===== src/rtl/uart_tx_scheduler.sv =====
// ============================================================================
// uart_tx_scheduler
// ----------------------------------------------------------------------------
// Shares one UART transmit line between NUM_REQ byte producers.
//   - Baud tick: carry out of a free-running phase accumulator (acc += BAUD_INC).
//   - Round-robin arbiter with a per-requester valid/ready handshake.
//   - Frame sequencer: start bit, 8 data bits LSB first, [even parity], stop bit.
//
// Build option:
//   UART_TX_PARITY_EN  when defined, a PARITY state is inserted between DATA and
//                      STOP and frames are 8E1 (11 ticks). Otherwise 8N1 (10 ticks).
//
// Ports:
//   clock50    in   1          system clock (single clock domain)
//   reset_n    in   1          asynchronous active-low reset
//   req_valid  in   NUM_REQ    bit i: requester i holds a byte
//   req_data   in   8*NUM_REQ  byte of requester i at [8*i+7 : 8*i]
//   req_ready  out  NUM_REQ    one-hot, one-cycle accept pulse (only on a tick)
//   tx         out  1          serial line, idle high
//   busy       out  1          high whenever the sequencer is not idle
//   grant_id   out  3          requester owning the current/last frame
// ============================================================================
module uart_tx_scheduler #(
    parameter int unsigned NUM_REQ  = 4,
    parameter int unsigned ACC_W    = 16,
    parameter int unsigned BAUD_INC = 151
) (
    input  logic                   clock50,
    input  logic                   reset_n,
    input  logic [NUM_REQ-1:0]     req_valid,
    input  logic [8*NUM_REQ-1:0]   req_data,
    output logic [NUM_REQ-1:0]     req_ready,
    output logic                   tx,
    output logic                   busy,
    output logic [2:0]             grant_id
);

    // ------------------------------------------------------------------------
    // State encoding
    // ------------------------------------------------------------------------
    localparam logic [2:0] ST_IDLE   = 3'd0;
    localparam logic [2:0] ST_START  = 3'd1;
    localparam logic [2:0] ST_DATA   = 3'd2;
    localparam logic [2:0] ST_STOP   = 3'd4;
`ifdef UART_TX_PARITY_EN
    localparam logic [2:0] ST_PARITY = 3'd3;
`endif

    localparam logic [ACC_W:0] INC_EXT     = (ACC_W+1)'(BAUD_INC);
    localparam logic [2:0]     RR_LAST_RST = 3'(NUM_REQ - 1);

    // ------------------------------------------------------------------------
    // Registers
    // ------------------------------------------------------------------------
    logic [ACC_W-1:0] acc_q, acc_d;
    logic [2:0]       state_q, state_d;
    logic             tx_q, tx_d;
    logic [7:0]       sh_q, sh_d;
    logic [2:0]       bit_cnt_q, bit_cnt_d;
    logic [2:0]       rr_last_q, rr_last_d;
    logic [2:0]       grant_id_q, grant_id_d;
`ifdef UART_TX_PARITY_EN
    logic             par_q, par_d;
`endif

    // ------------------------------------------------------------------------
    // Baud tick: the accumulator never stalls; its carry is the tick.
    // ------------------------------------------------------------------------
    logic tick;

    assign {tick, acc_d} = {1'b0, acc_q} + INC_EXT;

    // ------------------------------------------------------------------------
    // Round-robin search starting just after the last winner.
    // valid is zero-extended to 8 bits so a 3-bit index is always in range.
    // ------------------------------------------------------------------------
    logic [7:0] valid_ext;
    logic       any_valid;
    logic [2:0] grant_idx;
    logic [3:0] idx;

    assign valid_ext = 8'(req_valid);

    always_comb begin
        any_valid = 1'b0;
        grant_idx = 3'd0;
        idx       = 4'd0;
        for (int k = 0; k < NUM_REQ; k++) begin
            idx = {1'b0, rr_last_q} + 4'd1 + 4'(k);
            if (idx >= 4'(NUM_REQ)) begin
                idx = idx - 4'(NUM_REQ);
            end
            if (!any_valid && valid_ext[idx[2:0]]) begin
                any_valid = 1'b1;
                grant_idx = idx[2:0];
            end
        end
    end

    // Byte of the candidate winner.
    logic [7:0] grant_data;

    always_comb begin
        grant_data = 8'h00;
        for (int i = 0; i < NUM_REQ; i++) begin
            if (grant_idx == 3'(i)) begin
                grant_data = req_data[8*i +: 8];
            end
        end
    end

    // A grant is only possible on a tick while idle or at the end of a stop bit.
    logic can_grant;
    logic grant_fire;

    assign can_grant  = (state_q == ST_IDLE) || (state_q == ST_STOP);
    assign grant_fire = tick && can_grant && any_valid;

    always_comb begin
        req_ready = '0;
        for (int i = 0; i < NUM_REQ; i++) begin
            req_ready[i] = grant_fire && (grant_idx == 3'(i));
        end
    end

    // ------------------------------------------------------------------------
    // Frame sequencer: every transition is qualified by tick, so each bit is
    // exactly one tick period long.
    // ------------------------------------------------------------------------
    always_comb begin
        state_d    = state_q;
        tx_d       = tx_q;
        sh_d       = sh_q;
        bit_cnt_d  = bit_cnt_q;
        rr_last_d  = rr_last_q;
        grant_id_d = grant_id_q;
`ifdef UART_TX_PARITY_EN
        par_d      = par_q;
`endif

        if (tick) begin
            case (state_q)
                ST_IDLE, ST_STOP: begin
                    if (any_valid) begin
                        sh_d       = grant_data;
                        rr_last_d  = grant_idx;
                        grant_id_d = grant_idx;
                        tx_d       = 1'b0;
                        state_d    = ST_START;
`ifdef UART_TX_PARITY_EN
                        // Capture parity now; the byte is shifted away later.
                        par_d      = ^grant_data;
`endif
                    end else begin
                        tx_d    = 1'b1;
                        state_d = ST_IDLE;
                    end
                end

                ST_START: begin
                    tx_d      = sh_q[0];
                    sh_d      = {1'b0, sh_q[7:1]};
                    bit_cnt_d = 3'd0;
                    state_d   = ST_DATA;
                end

                ST_DATA: begin
                    if (bit_cnt_q == 3'd7) begin
`ifdef UART_TX_PARITY_EN
                        tx_d    = par_q;
                        state_d = ST_PARITY;
`else
                        tx_d    = 1'b1;
                        state_d = ST_STOP;
`endif
                    end else begin
                        tx_d      = sh_q[0];
                        sh_d      = {1'b0, sh_q[7:1]};
                        bit_cnt_d = bit_cnt_q + 3'd1;
                    end
                end

`ifdef UART_TX_PARITY_EN
                ST_PARITY: begin
                    tx_d    = 1'b1;
                    state_d = ST_STOP;
                end
`endif

                default: begin
                    tx_d    = 1'b1;
                    state_d = ST_IDLE;
                end
            endcase
        end
    end

    // ------------------------------------------------------------------------
    // State registers
    // ------------------------------------------------------------------------
    always_ff @(posedge clock50 or negedge reset_n) begin
        if (!reset_n) begin
            acc_q      <= '0;
            state_q    <= ST_IDLE;
            tx_q       <= 1'b1;
            sh_q       <= 8'h00;
            bit_cnt_q  <= 3'd0;
            rr_last_q  <= RR_LAST_RST;
            grant_id_q <= 3'd0;
`ifdef UART_TX_PARITY_EN
            par_q      <= 1'b0;
`endif
        end else begin
            acc_q      <= acc_d;
            state_q    <= state_d;
            tx_q       <= tx_d;
            sh_q       <= sh_d;
            bit_cnt_q  <= bit_cnt_d;
            rr_last_q  <= rr_last_d;
            grant_id_q <= grant_id_d;
`ifdef UART_TX_PARITY_EN
            par_q      <= par_d;
`endif
        end
    end

    // ------------------------------------------------------------------------
    // Outputs
    // ------------------------------------------------------------------------
    assign tx       = tx_q;
    assign busy     = (state_q != ST_IDLE);
    assign grant_id = grant_id_q;

endmodule


===== config.mk =====
export PLATFORM = ihp-sg13g2
export DESIGN_NAME = uart_tx_scheduler
export DESIGN_NICKNAME = d
export VERILOG_FILES = /design/src/rtl/uart_tx_scheduler.sv
export SDC_FILE = /design/constraint.sdc
export NUM_CORES = 1
export LEC_CHECK = 0
export ABC_AREA = 1
export ABC_CLOCK_PERIOD_IN_PS = 2950
export CORE_MARGIN = 25
export CORE_UTILIZATION = 47
export DETAILED_ROUTE_END_ITERATION = 8
export DONT_BUFFER_PORTS = 1
export GPL_TIMING_DRIVEN = 0
export PLACE_DENSITY = 0.64
export SLEW_MARGIN = 5
export SYNTH_ARGS = -nofsm -noshare
export SYNTH_HDL_FRONTEND = slang
export SYNTH_SLANG_ARGS = --single-unit

===== constraint.sdc =====
create_clock -name clock50 -period 2.95 [get_ports clock50]
set_input_delay 0.4425 -clock clock50 [delete_from_list [all_inputs] [get_ports clock50]]
set_output_delay 0.4425 -clock clock50 [all_outputs]
set_load 0.05 [all_outputs]

---- Yosys cells after proc, flatten, opt, wreduce, memory -nomap -nowiden ----
Index checks and enable logic that the tools add are counted.
operators by class
  add/sub/neg operators ................... 10
  magnitude comparators ................... 8
  equal/unequal tests ..................... 10
  multiplexer cells ....................... 35
  reductions and logical operators ........ 23
operators with widths
  operator                                                                             number
  8-bit 2-to-1 mux                                                                     6
  3-bit 2-to-1 mux                                                                     10
  8-bit case mux with 3 select lines                                                   1
  16-bit by 8-bit adder with 17-bit output, second input constant                      1
  4-bit by 3-bit greater-or-equal comparator with 1-bit output, second input constant  4
  3-bit by 4-bit less-than comparator with 1-bit output, second input constant         4
  1-bit binary-select mux with 3-bit select                                            4
  3-bit subtractor, second input constant                                              4
  1-bit 2-to-1 mux                                                                     11
  3-bit by 2-bit == test with 1-bit output, second input constant                      3
  1-bit logical AND                                                                    9
  3-bit case mux with 3 select lines                                                   1
  4-bit by 2-bit adder with 4-bit output, second input constant                        2
  3-bit by 1-bit == test with 1-bit output, second input constant                      2
  3-bit == test, second input constant                                                 2
  3-bit zero test                                                                      2
  2-bit inequality test, second input constant                                         3
  3-bit case mux with 2 select lines                                                   1
  3-bit AND reduction                                                                  2
  3-bit nonzero test                                                                   2
  3-bit by 1-bit adder with 4-bit output, second input constant                        1
  4-bit by 1-bit adder with 4-bit output, second input constant                        1
  4-bit AND reduction                                                                  1
  3-bit by 1-bit adder with 3-bit output, second input constant                        1
  other kinds (6)                                                                      8
word-level totals
  bits in registers ....................... 37
  input port bits ......................... 38

---- Depth between registers and ports, before layout ----
Gate-level depths: netlist of the first run.
  depth in word-level cells ............... 22
  gate-level depth with buffers ........... 16
  mapped depth without buffers ............ 15

---- Worst setup path after synthesis of the first run ----
Ideal clock, no wire load.
  path type ............................... reg2out
  start ................................... register acc_q[2]
  end ..................................... output req_ready[2]
  arrival time ............................ 1.558 ns
  data required time ...................... 2.508 ns
  setup slack ............................. 0.949 ns
  stages on the path, launching flop included .. 13
  buffers on the path ..................... 0
  cells stage by stage .................... dfrbpq_1 -> inv_8 -> nand2_2 -> nand2_2 -> nand2_2 -> nand3_1 -> nand2_2 -> nand3_1 -> nor2b_2 -> nand2_2 -> nor2_2 -> inv_4 -> nor3_1
on the way
  word-level cells in the longest chain between the ends .. 4
RTL lines
  item                                      RTL line  text
  start, declared                           55        logic [ACC_W-1:0] acc_q, acc_d;
  start signal, assigned                    203       acc_q <= '0;
  start signal, assigned                    214       acc_q <= acc_d;
  16-bit by 8-bit adder with 17-bit output  71        assign {tick, acc_d} = {1'b0, acc_q} + INC_EXT;
  1-bit logical AND (2 in series)           117       assign grant_fire = tick && can_grant && any_valid;
  1-bit logical AND                         122       req_ready[i] = grant_fire && (grant_idx == 3'(i));
  end, declared                             32        output logic [NUM_REQ-1:0] req_ready,
Every way passes these cells.

---- Worst setup path after layout of the first run ----
  start ................................... register rr_last_q[0]
  end ..................................... output req_ready[0]
on the way
  word-level cells in the longest chain between the ends .. 17
  elaborated cells between the ends (all ways) .. 41
RTL lines
  item                                                                             RTL line  text
  start, declared                                                                  60        logic [2:0] rr_last_q, rr_last_d;
  start signal, assigned                                                           219       rr_last_q <= rr_last_d;
  3-bit by 1-bit adder with 4-bit output (*)                                       89        idx = {1'b0, rr_last_q} + 4'd1 + 4'(k);
  branches (longest 15 deep; another with 4-bit by 1-bit adder with 4-bit output)  n/a
  1-bit logical AND (*)                                                            122
Every way passes the cells marked *. The select of a mux whose other input is x is not followed.

==> out/results.md, run 1 <==
| Stage | Metric | Value |
|:---|:---|:---|
| drt | Number of nets still failing antenna checks after routing | 0 |
| global route | Gr usage total | 5.188% |
| logic synthesis | Number of warnings printed during yosys synthesis | 1 |
| critical path | Data required time of the worst path | 2.51 ns |
| die | Die Outline Area | 20,330 sq um |
| sta | Number of hold violations in the final report | 0 |
| clock tree | CTS Buf Count | 9 |
| clock tree | Clock-pin slew reported for the worst setup and hold paths after clock tree synthesis | 0.04 ns |
| logic synthesis | Synth Area per Inst | 13.61 sq um |
| pwr | Reported net switching power | 141.3 uW |
| drt | DRC errors left | 0 |
| clock tree | Resize count post-CTS | 0 |
| die | Num rows | 24 |
| sta | Min cycle time layout | 2.694 ns |
| sta | Transition at the pin with the smallest max-transition slack | 0.6929 ns |
| sta | Max_slew headroom | 72.37% |
| sta | Unrepaired setup endpoints after global routing | no |
| job | Maximum Capacitance Violations | 0 |
| pwr | Internal power of the cells | 752.2 uW |
| global route | Maximum number of pins on one net before global-route repair | 36 |
| critical path | Critical Path AT | 2.25 ns |
| sta | Upper clock frequency limit | 371.2 MHz |
| critical path | Number of cell instances on the worst register-to-register path | 18 |
| logic synthesis | Sequential fraction of the synthesis area | 42.55% |
| die | Num tapcells | 0 |
| clock tree | Bufs on Longest Clock Path | 2 |
| finish | Fill cells | 516 |
| critical path | Worst reg2reg path endpoint | sh_q[5]$_DFFE_PN0P_ |
| clock tree | Num Clock Sinks | 35 |
| pwr | P_leak | 267.8 nW |
| finish | Area of the multi-input gates | 2012 sq um |
| global route | Antenna violations before repair | 0 |
| pwr | Gate power share | 5.2% |
| drt | Vias per std cell | 5.650 |
| status | Outcome | complete, no violations |
| critical path | Crit Path Class | reg -> out |
| logic synthesis | Biggest area contributors in the synthesized netlist | dfrbpq_1, nand2_1, nand3_1, nor2b_1, a21oi_1 |
| drt | Top Layer Used | Metal5 |
| drt | Routed length on Metal3 | 3008 microns |
| finish | Final design instance area without fill | 4260 sq um |
| critical path | Startpoint of the worst setup timing path | rr_last_q[0]$_DFFE_PN1P_ |
| sta | Pins over their fanout limit | 0 |
| finish | Storage element area | 1715 sq um |
| clock tree | Number of setup buffers added after CTS | 0 |
| clock tree | Worst-Skew Late Latency | 0.22 ns |
| pwr | Power share of the clock group | 25.8% |
| finish | Core occupancy in the finished layout | 51.22% |
| min path | Worst min path class | reg -> reg |
| pwr | Pwr per Cell Area | 209.8 nW/um^2 |
| sta | Final number of setup-violating endpoints | 0 |
| critical path | Worst reg-to-reg setup slack | 0.86 ns |
| pwr | Sw frac | 15.81% |
| finish | Diode insertion count for antenna repair | 0 |
| drt | Number of vias in the routed layout | 1,808 |
| finish | Area Growth Syn to Fin | 5.718% |
| critical path | Worst reg2reg path startpoint | rr_last_q[0]$_DFFE_PN1P_ |
| logic synthesis | Dominant register cell in the synthesized netlist | dfrbpq_1 |
| logic synthesis | Cell accounting for the most synthesized area | dfrbpq_1 |
| logic synthesis | Synth cell types | 24 |
| die | Boundary pin count | 47 |
| global route | Aggregate global routing overflow | 0 |
| finish | Share of post-route cells with drive strength above 1 | 13.13% |
| clock tree | Buffer cell driving the clock tree root | buf_4 |
| placed design | Detailed-placement wirelength estimate | 5733 microns |
| global route | Wire length of the first global-routing pass | 11,450 microns |
| logic synthesis | Post-Syn Instances | 296 |
| die | Width of the die | 142.6 microns |
| finish | Net count of the finished layout | 355 |
| die | Core area | 8317 sq um |
| sta | Clk_skew | 0.004464 ns |
| die | Starting density of the core | 48.45% |
| sta | Period Utilization, post-route | 91.33% |
| drt | 1st-pass router iterations | 4 |
| clock tree | Number of hold buffers added after cts | 0 |
| placed design | Final weighted congestion in routability-driven placement | 0.5329 |
| logic synthesis | Area of the mapped netlist | 4030 sq um |
| critical path | CP startpoint kind | flop |
| pwr | Max IR drop VDD | 1716 uV |
| sta | Pins over their slew limit | 0 |
| global route | Number of global-route vias before repair | 1,824 |
| drt | Routed len/inst | 22.47 microns |
| drt | Length of routed Metal4 wiring | 57 microns |
| clock tree | Count of H-tree levels built during CTS | 3 |
| pwr | Power share of the sequential group | 69.0% |
| placed design | Number of buffers inserted by port buffering | 0 |
| logic synthesis | Post-Synthesis Net Count | 334 |
| drt | Detailed Route WL | 7190 microns |
| logic synthesis | Yosys reg bits | 35 |
| critical path | Crit. End Element | output port |
| placed design | Placed inst area | 4102 sq um |
| sta | Sum Neg Setup Slack | 0 ns |
| critical path | Crit path capture | req_ready[0] |
| drt | WL Metal2 | 4095 microns |
| logic synthesis | Fraction of synthesized cell area taken by the top area cell type | 42.55% |
| clock tree | TritonCTS clock tree | done |
| die | Die height | 142.6 microns |
| drt | Iteration-0 DRC Markers | 93 |
| critical path | Largest fanout on the critical path | 8 |
-- placed cells by master (no fill, tap or decap) --
cell type	netlist	layout
tielo	1	1
nand4_1	2	2
inv_2	1	1
nand2b_1	9	9
nand2_2	9	9
o21ai_1	9	9
a21o_1	3	3
nand2_1	85	85
xnor2_1	8	8
nand3_1	29	29
buf_1	2	12
nor2b_1	17	17
buf_8	4	4
buf_4	1	10
nor2_2	12	12
nor2_1	16	16
inv_4	3	3
nor3_1	5	5
dfrbpq_1	35	35
nor2b_2	2	2
inv_8	1	1
a21oi_1	15	15
xor2_1	6	6
inv_1	21	26
-- Yosys cell counts, types with 4 or more instances --
cell,count
a21oi_1,15
nor2_2,12
nand2_2,9
nor3_1,5
inv_1,21
xnor2_1,8
nor2_1,16
nor2b_1,17
o21ai_1,9
nand2b_1,9
xor2_1,6
dfrbpq_1,35
nand2_1,85
buf_8,4
nand3_1,29
-- through the flow --
stage / cells / setup slack [ns] / hold slack (ns) / power [mW]
6_report: 320 / 0.2559 / 0.2807 / 0.8937
5_1_grt: 320 / 0.005824 / 0.2978 / 0.9302
4_1_cts: 320 / 0.2368 / 0.2850 / 0.9027
3_5_place_dp: 306 / 0.4905 / 0.2737 / 0.6703
3_3_place_gp: 296 / 0.7547 / 0.2683 / 0.6684
2_1_floorplan: 296 / 0.9493 / 0.2588 / 0.6602
-- cell type report --
type,count,area share [%]
Multi-Input combinational cell,227,47.23
Inverter,26,4.046
Buffer,7,2.896
Sequential cell,35,40.25
Clock inverter,5,0.6388
Tie cell,1,0.1704
Clock buffer,9,3.066
Timing Repair Buffer,10,1.704
-- per-layer routing --
metal | up-vias | GRT usage [%]
Metal2 | 777 | 13.59
Metal3 | 22 | 7.853
Metal5 | - | 0
Metal4 | 3 | 0
Metal1 | 1006 | -
-- power by group through the flow --
stage                     registers, mW  logic (mW)  clock network (mW)
after floorplan                   0.624      0.0365                   0
after global placement            0.624      0.0449                   0
after detailed placement          0.624      0.0467                   0
after CTS                         0.616      0.0469               0.239
after global routing              0.616      0.0527               0.262
final                             0.617      0.0465               0.230
-- flip-flops by register name, summed over array words and instances, names as in the netlist --
signal,count
acc_q,16
sh_q,8
bit_cnt_q,3
state_q,3
grant_id,2
rr_last_q,2
tx,1
-- worst max-delay path, stage by stage (launching register included) --
cell and delay [ns]:
dfrbpq_1 0.19, buf_8 0.08, buf_1 0.19, inv_4 0.05, buf_1 0.14, nand2_1 0.06
nand2_1 0.09, nand2_1 0.05, nand2_1 0.12, nand2_1 0.08, a21oi_1 0.08, nor2_2 0.11
buf_8 0.10, buf_1 0.20, nand2_1 0.11, nor2_1 0.39
-- logic make-up (layout without fill, tap and decap cells) --
logic type / count (synthesis) / count (layout) / synth area share [%]
buf+inv: 33 / 57 / 7.339
xor+xnor: 14 / 14 / 5.043
compound gates: 27 / 27 / 6.348
flops: 35 / 35 / 42.55
simple gates: 186 / 186 / 38.54
other cells: 1 / 1 / 0.1801
-- worst min path at each step --
stage	start	endpoint	slack, ns	cells past startpoint
floorplan	acc_q[0]$_DFF_PN0_	acc_q[0]$_DFF_PN0_	0.26	1
global placement	acc_q[0]$_DFF_PN0_	acc_q[0]$_DFF_PN0_	0.27	1
detailed placement	acc_q[0]$_DFF_PN0_	acc_q[0]$_DFF_PN0_	0.27	1
CTS	acc_q[0]$_DFF_PN0_	acc_q[0]$_DFF_PN0_	0.29	1
global route	reset_n	acc_q[3]$_DFF_PN0_	0.30	0
finish	acc_q[0]$_DFF_PN0_	acc_q[0]$_DFF_PN0_	0.28	1
Note: power is estimated with default switching activity, not from simulation.
==> inputs of run 2 (changes only) <==
--- a/config.mk
+++ b/config.mk
@@ -5,7 +5,7 @@
 export SDC_FILE = /design/constraint.sdc
 export NUM_CORES = 1
 export LEC_CHECK = 0
-export ABC_AREA = 1
+export ABC_AREA = 0
 export ABC_CLOCK_PERIOD_IN_PS = 2950
 export CORE_MARGIN = 25
 export CORE_UTILIZATION = 47
==> constraint.sdc (replaced) <==
create_clock -name clock50 -period 2.95 [get_ports clock50]
set_input_delay 0.295 -clock clock50 [delete_from_list [all_inputs] [get_ports clock50]]
set_output_delay 0.295 -clock clock50 [all_outputs]
set_load 0.05 [all_outputs]
==> run 2 against run 1 <==
Effect of this change: clock power barely moved; sequential power is 0.6% higher; design area shrank 15%; critical path depth shrank 8; critical path type unchanged; highest routed layer is now Metal4.
==> out/results.md, run 2 <==
| Stage | Metric | Value | Delta |
|:---|:---|:---|:---|
| logic synthesis | Sequential fraction of the synthesis area | 49.87% | +7.3 points |
| sta | Upper clock frequency limit | 459.5 MHz | +24% |
| logic synthesis | Number of warnings printed during yosys synthesis | 1 | unchanged |
| pwr | Internal power of the cells | 756.6 uW | +0.59% |
| finish | Largest registers | acc_q (16), sh_q (8) |  |
| pwr | Power share of the clock group | 26.1% | +0.3 points |
| sta | Number of hold violations in the final report | 0 | unchanged |
| placed design | Number of cells after detailed placement | 173 | -43% |
| drt | Routed len/inst | 29.73 microns | +32% |
| die | Num rows | 22 | -8.3% |
| min path | Worst min path class | in -> async |  |
| finish | Core occupancy in the finished layout | 51.31% | +0.088 points |
| finish | Non-filler cells in the finished layout | 187 | -42% |
| sta | Transition at the pin with the smallest max-transition slack | 0.4648 ns | -0.2280 ns |
| critical path | Sum of buffers and inverters on the critical path | 2 | -4 |
| drt | Number of nets still failing antenna checks after routing | 0 | unchanged |
| finish | Register containing the most flip-flops in the final layout | acc_q |  |
| critical path | Worst reg2reg path startpoint | rr_last_q[1]$_DFFE_PN1P_ |  |
| critical path | Peak per-stage delay on the critical path | 0.41 ns | +0.02 ns |
| global route | Aggregate global routing overflow | 0 | unchanged |
| sta | Final number of setup-violating endpoints | 0 | unchanged |
| sta | Pins over their fanout limit | 0 | unchanged |
| critical path | Largest fanout on the critical path | 8 | unchanged |
| critical path | Cell type with the highest occurrence count on the critical path | nor2b_1 |  |
| critical path | Crit path max-delay family | simple AND/OR/NAND/NOR gates |  |
| drt | Detailed Route WL | 5560 microns | -23% |
| pwr | Power share of the sequential group | 70.6% | +1.6 points |
| logic synthesis | Yosys reg bits | 35 | unchanged |
| clock tree | Number of setup buffers added after CTS | 0 | unchanged |
| critical path | Critical Path AT | 1.88 ns | -0.37 ns |
| drt | Iteration-0 DRC Markers | 66 | -29% |
| logic synthesis | Leading cell types by count after synthesis | dfrbpq_1, mux2_1, nand2_1 |  |
| pwr | Sw frac | 13.89% | -1.9 points |
| pwr | Gate power share | 3.3% | -1.9 points |
| critical path | CP startpoint kind | flop |  |
| global route | Maximum number of pins on one net before global-route repair | 36 | unchanged |
| placed design | Placed inst area | 3467 sq um | -15% |
| clock tree | Buffer cell driving the clock tree root | buf_4 |  |
| die | Width of the die | 135.5 microns | -5.0% |
| die | Die height | 135.5 microns | -5.0% |
| logic synthesis | Post-Syn Instances | 169 | -43% |
| clock tree | Worst-Skew Late Latency | 0.23 ns | about the same |
| global route | Number of global-route vias before repair | 1,328 | -27% |
| critical path | Crit. End Element | output port |  |
| clock tree | Resize count post-CTS | 0 | unchanged |
| finish | Area Growth Syn to Fin | 5.435% |  |
| clock tree | Clock-pin slew reported for the worst setup and hold paths after clock tree synthesis | 0.04 ns | about the same |
| job | Maximum Capacitance Violations | 0 | unchanged |
| die | Num tapcells | 0 | unchanged |
| finish | Share of post-route cells with drive strength above 1 | 11.76% | -1.4 points |
| pwr | Reported net switching power | 122.1 uW | -14% |
| finish | Net count of the finished layout | 222 | -37% |
| critical path | Startpoint of the worst setup timing path | rr_last_q[1]$_DFFE_PN1P_ |  |
| logic synthesis | Cell accounting for the most synthesized area | dfrbpq_1 |  |
| drt | Vias per std cell | 6.535 | +16% |
| logic synthesis | Synth Area per Inst | 20.34 sq um | +49% |
| sta | Sum Neg Setup Slack | 0 ns | unchanged |
| die | Die Outline Area | 18,370 sq um | -9.7% |
| pwr | Max IR drop VDD | 1525 uV | -11% |
| pwr | Pwr per Cell Area | 242.5 nW/um^2 | +16% |
| critical path | Crit Path Class | reg -> out |  |
| sta | Period Utilization, post-route | 73.78% | -18 points |
| status | Outcome | complete, no violations |  |
| logic synthesis | Most common cell in the synthesized netlist | dfrbpq_1 |  |
| drt | DRC errors left | 0 | unchanged |
| finish | Final design instance area without fill | 3625 sq um | -15% |
| sta | Clk_skew | 0.004447 ns | -0.00001645 ns |
| placed design | Number of buffers inserted by port buffering | 0 | unchanged |
| drt | 1st-pass router iterations | 4 | unchanged |
| clock tree | Bufs on Longest Clock Path | 2 | unchanged |
| placed design | Detailed-placement wirelength estimate | 4345 microns | -24% |
| die | Starting density of the core | 48.66% | +0.21 points |
| logic synthesis | Synth cell types | 33 | +38% |
| logic synthesis | Dominant register cell in the synthesized netlist | dfrbpq_1 |  |
| clock tree | TritonCTS clock tree | done |  |
| critical path | Worst path slowest cell | nor2b_1 |  |
| finish | Diode insertion count for antenna repair | 0 | unchanged |
| sta | Unrepaired setup endpoints after global routing | no |  |
| pwr | Total design power | 879.0 uW | -1.6% |
| finish | Most common cell after layout, fill and taps aside | dfrbpq_1 |  |
| critical path | Worst-path cell chain | nand2b_1 -> a21oi_1 -> o21ai_1 -> buf_8 -> buf_1 -> nor2b_1 -> nor2b_1 |  |
| global route | Wire length of the first global-routing pass | 8517 microns | -26% |
| clock tree | Count of H-tree levels built during CTS | 3 | unchanged |
| logic synthesis | Area of the mapped netlist | 3438 sq um | -15% |
| finish | Fill cells | 367 | -29% |
| clock tree | CTS Buf Count | 9 | unchanged |
| sta | Min cycle time layout | 2.177 ns | -0.5176 ns |
| critical path | Data required time of the worst path | 2.65 ns | +0.14 ns |
| finish | Most frequent cells in the layout | dfrbpq_1, mux2_1, inv_1, nand2_1, o21ai_1 |  |
| pwr | P_leak | 238.8 nW | -11% |
| die | Core area | 7065 sq um | -15% |
| logic synthesis | Post-Synthesis Net Count | 207 | -38% |
| drt | Number of vias in the routed layout | 1,222 | -32% |
| logic synthesis | Fraction of synthesized cell area taken by the top area cell type | 49.87% | +7.3 points |
| sta | Pins over their slew limit | 0 | unchanged |
| sta | Max_slew headroom | 81.46% | +9.1 points |
| clock tree | Num Clock Sinks | 35 | unchanged |
| die | Boundary pin count | 47 | unchanged |
| clock tree | Number of hold buffers added after cts | 0 | unchanged |
| global route | Antenna violations before repair | 0 | unchanged |
| logic synthesis | Biggest area contributors in the synthesized netlist | dfrbpq_1, mux2_1, mux4_1, xnor2_1, o21ai_1 |  |
| global route | Gr usage total | 4.399% | -0.79 points |
| placed design | Final weighted congestion in routability-driven placement | 0.4870 | -8.6% |
| finish | Number of flip-flops under the largest register name | 16 | unchanged |
## run 2: cell types whose count changed in the layout (fill, tap and decap cells not counted), moves of 3 or more
cell	previous run	this run
inv_1	26	12
mux2_1	0	17
and2_1	0	4
inv_4	3	0
nor2_2	12	1
or2_1	0	3
nor2b_1	17	6
nand3_1	29	7
nand2_2	9	0
a21oi_1	15	5
buf_1	12	5
nand2_1	85	12
mux4_1	0	8
nor2_1	16	8
## run 2: worst paths after layout
kind / depth (start not counted) / endpoint / slack [ns]
worst max register to register: 8 / sh_q[4]$_DFFE_PN0P_ / 1.25
worst min-delay path: 0 / grant_id[1]$_DFFE_PN0P_ / 0.17
worst max-delay path: 7 / req_ready[3] / 0.77
max in group asynchronous: 0 / sh_q[3]$_DFFE_PN0P_ / 2.75
min in group clock50: 1 / acc_q[15]$_DFF_PN0_ / 0.28
worst min register to register: 1 / acc_q[15]$_DFF_PN0_ / 0.28
## run 2: kinds of logic (layout without fill, tap and decap cells)
| group | after synthesis | count (layout) | synth area share [%] |
|---|---|---|---|
| AO/OA/AOI/OAI | 19 | 19 | 5.329 |
| XOR/XNOR | 14 | 14 | 5.910 |
| buffers and inverters | 14 | 32 | 4.327 |
| flip-flops | 35 | 35 | 49.87 |
| multiplexers | 27 | 27 | 19.00 |
| other | 1 | 1 | 0.2111 |
| AND/OR/NAND/NOR | 59 | 59 | 15.36 |
## run 2: worst reg2reg max path: stages, from the launching register on
cell and delay (ns):
dfrbpq_1 0.23, nand2b_1 0.12, a21oi_1 0.09, o21ai_1 0.24, buf_8 0.15, buf_1 0.24, mux4_1 0.30, mux2_1 0.12
mux2_1 0.11
## run 2: cell type report
type	count	area, sq um	area share [%]
clock inverter	5	27.22	0.7508
clock buffer	9	130.6	3.604
tie	1	7.258	0.2002
timing repair buffer	4	29.03	0.8008
sequential	35	1715	47.30
buffer	7	110.7	3.053
inverter	7	38.10	1.051
multi-input combinational	119	1568	43.24
## run 2: routing by layer
layer	share of wire (%)	routed length (microns)	track usage, %	vias to the layer above
Metal3	37	2042	6.415	11
Metal5	0	0	0	-
Metal1	-	-	-	653
Metal4	1.2	68	0	0
Metal2	62	3449	11.80	558
## run 2: power by group through the flow
stage	registers (mW)	logic [mW]	clock network, mW
after floorplan	0.628	0.0258	0
after global placement	0.628	0.0277	0
after detailed placement	0.628	0.0289	0
after CTS	0.621	0.0290	0.234
after global routing	0.620	0.0309	0.253
final	0.621	0.0291	0.229
## run 2: per-stage QoR
stage	hold slack, ns	worst slack, ns
after floorplan	0.2590	1.407
after global placement	0.2701	1.265
after detailed placement	0.2755	0.9899
after CTS	0.1708	0.7699
after global routing	0.1510	0.6522
final	0.1650	0.7735
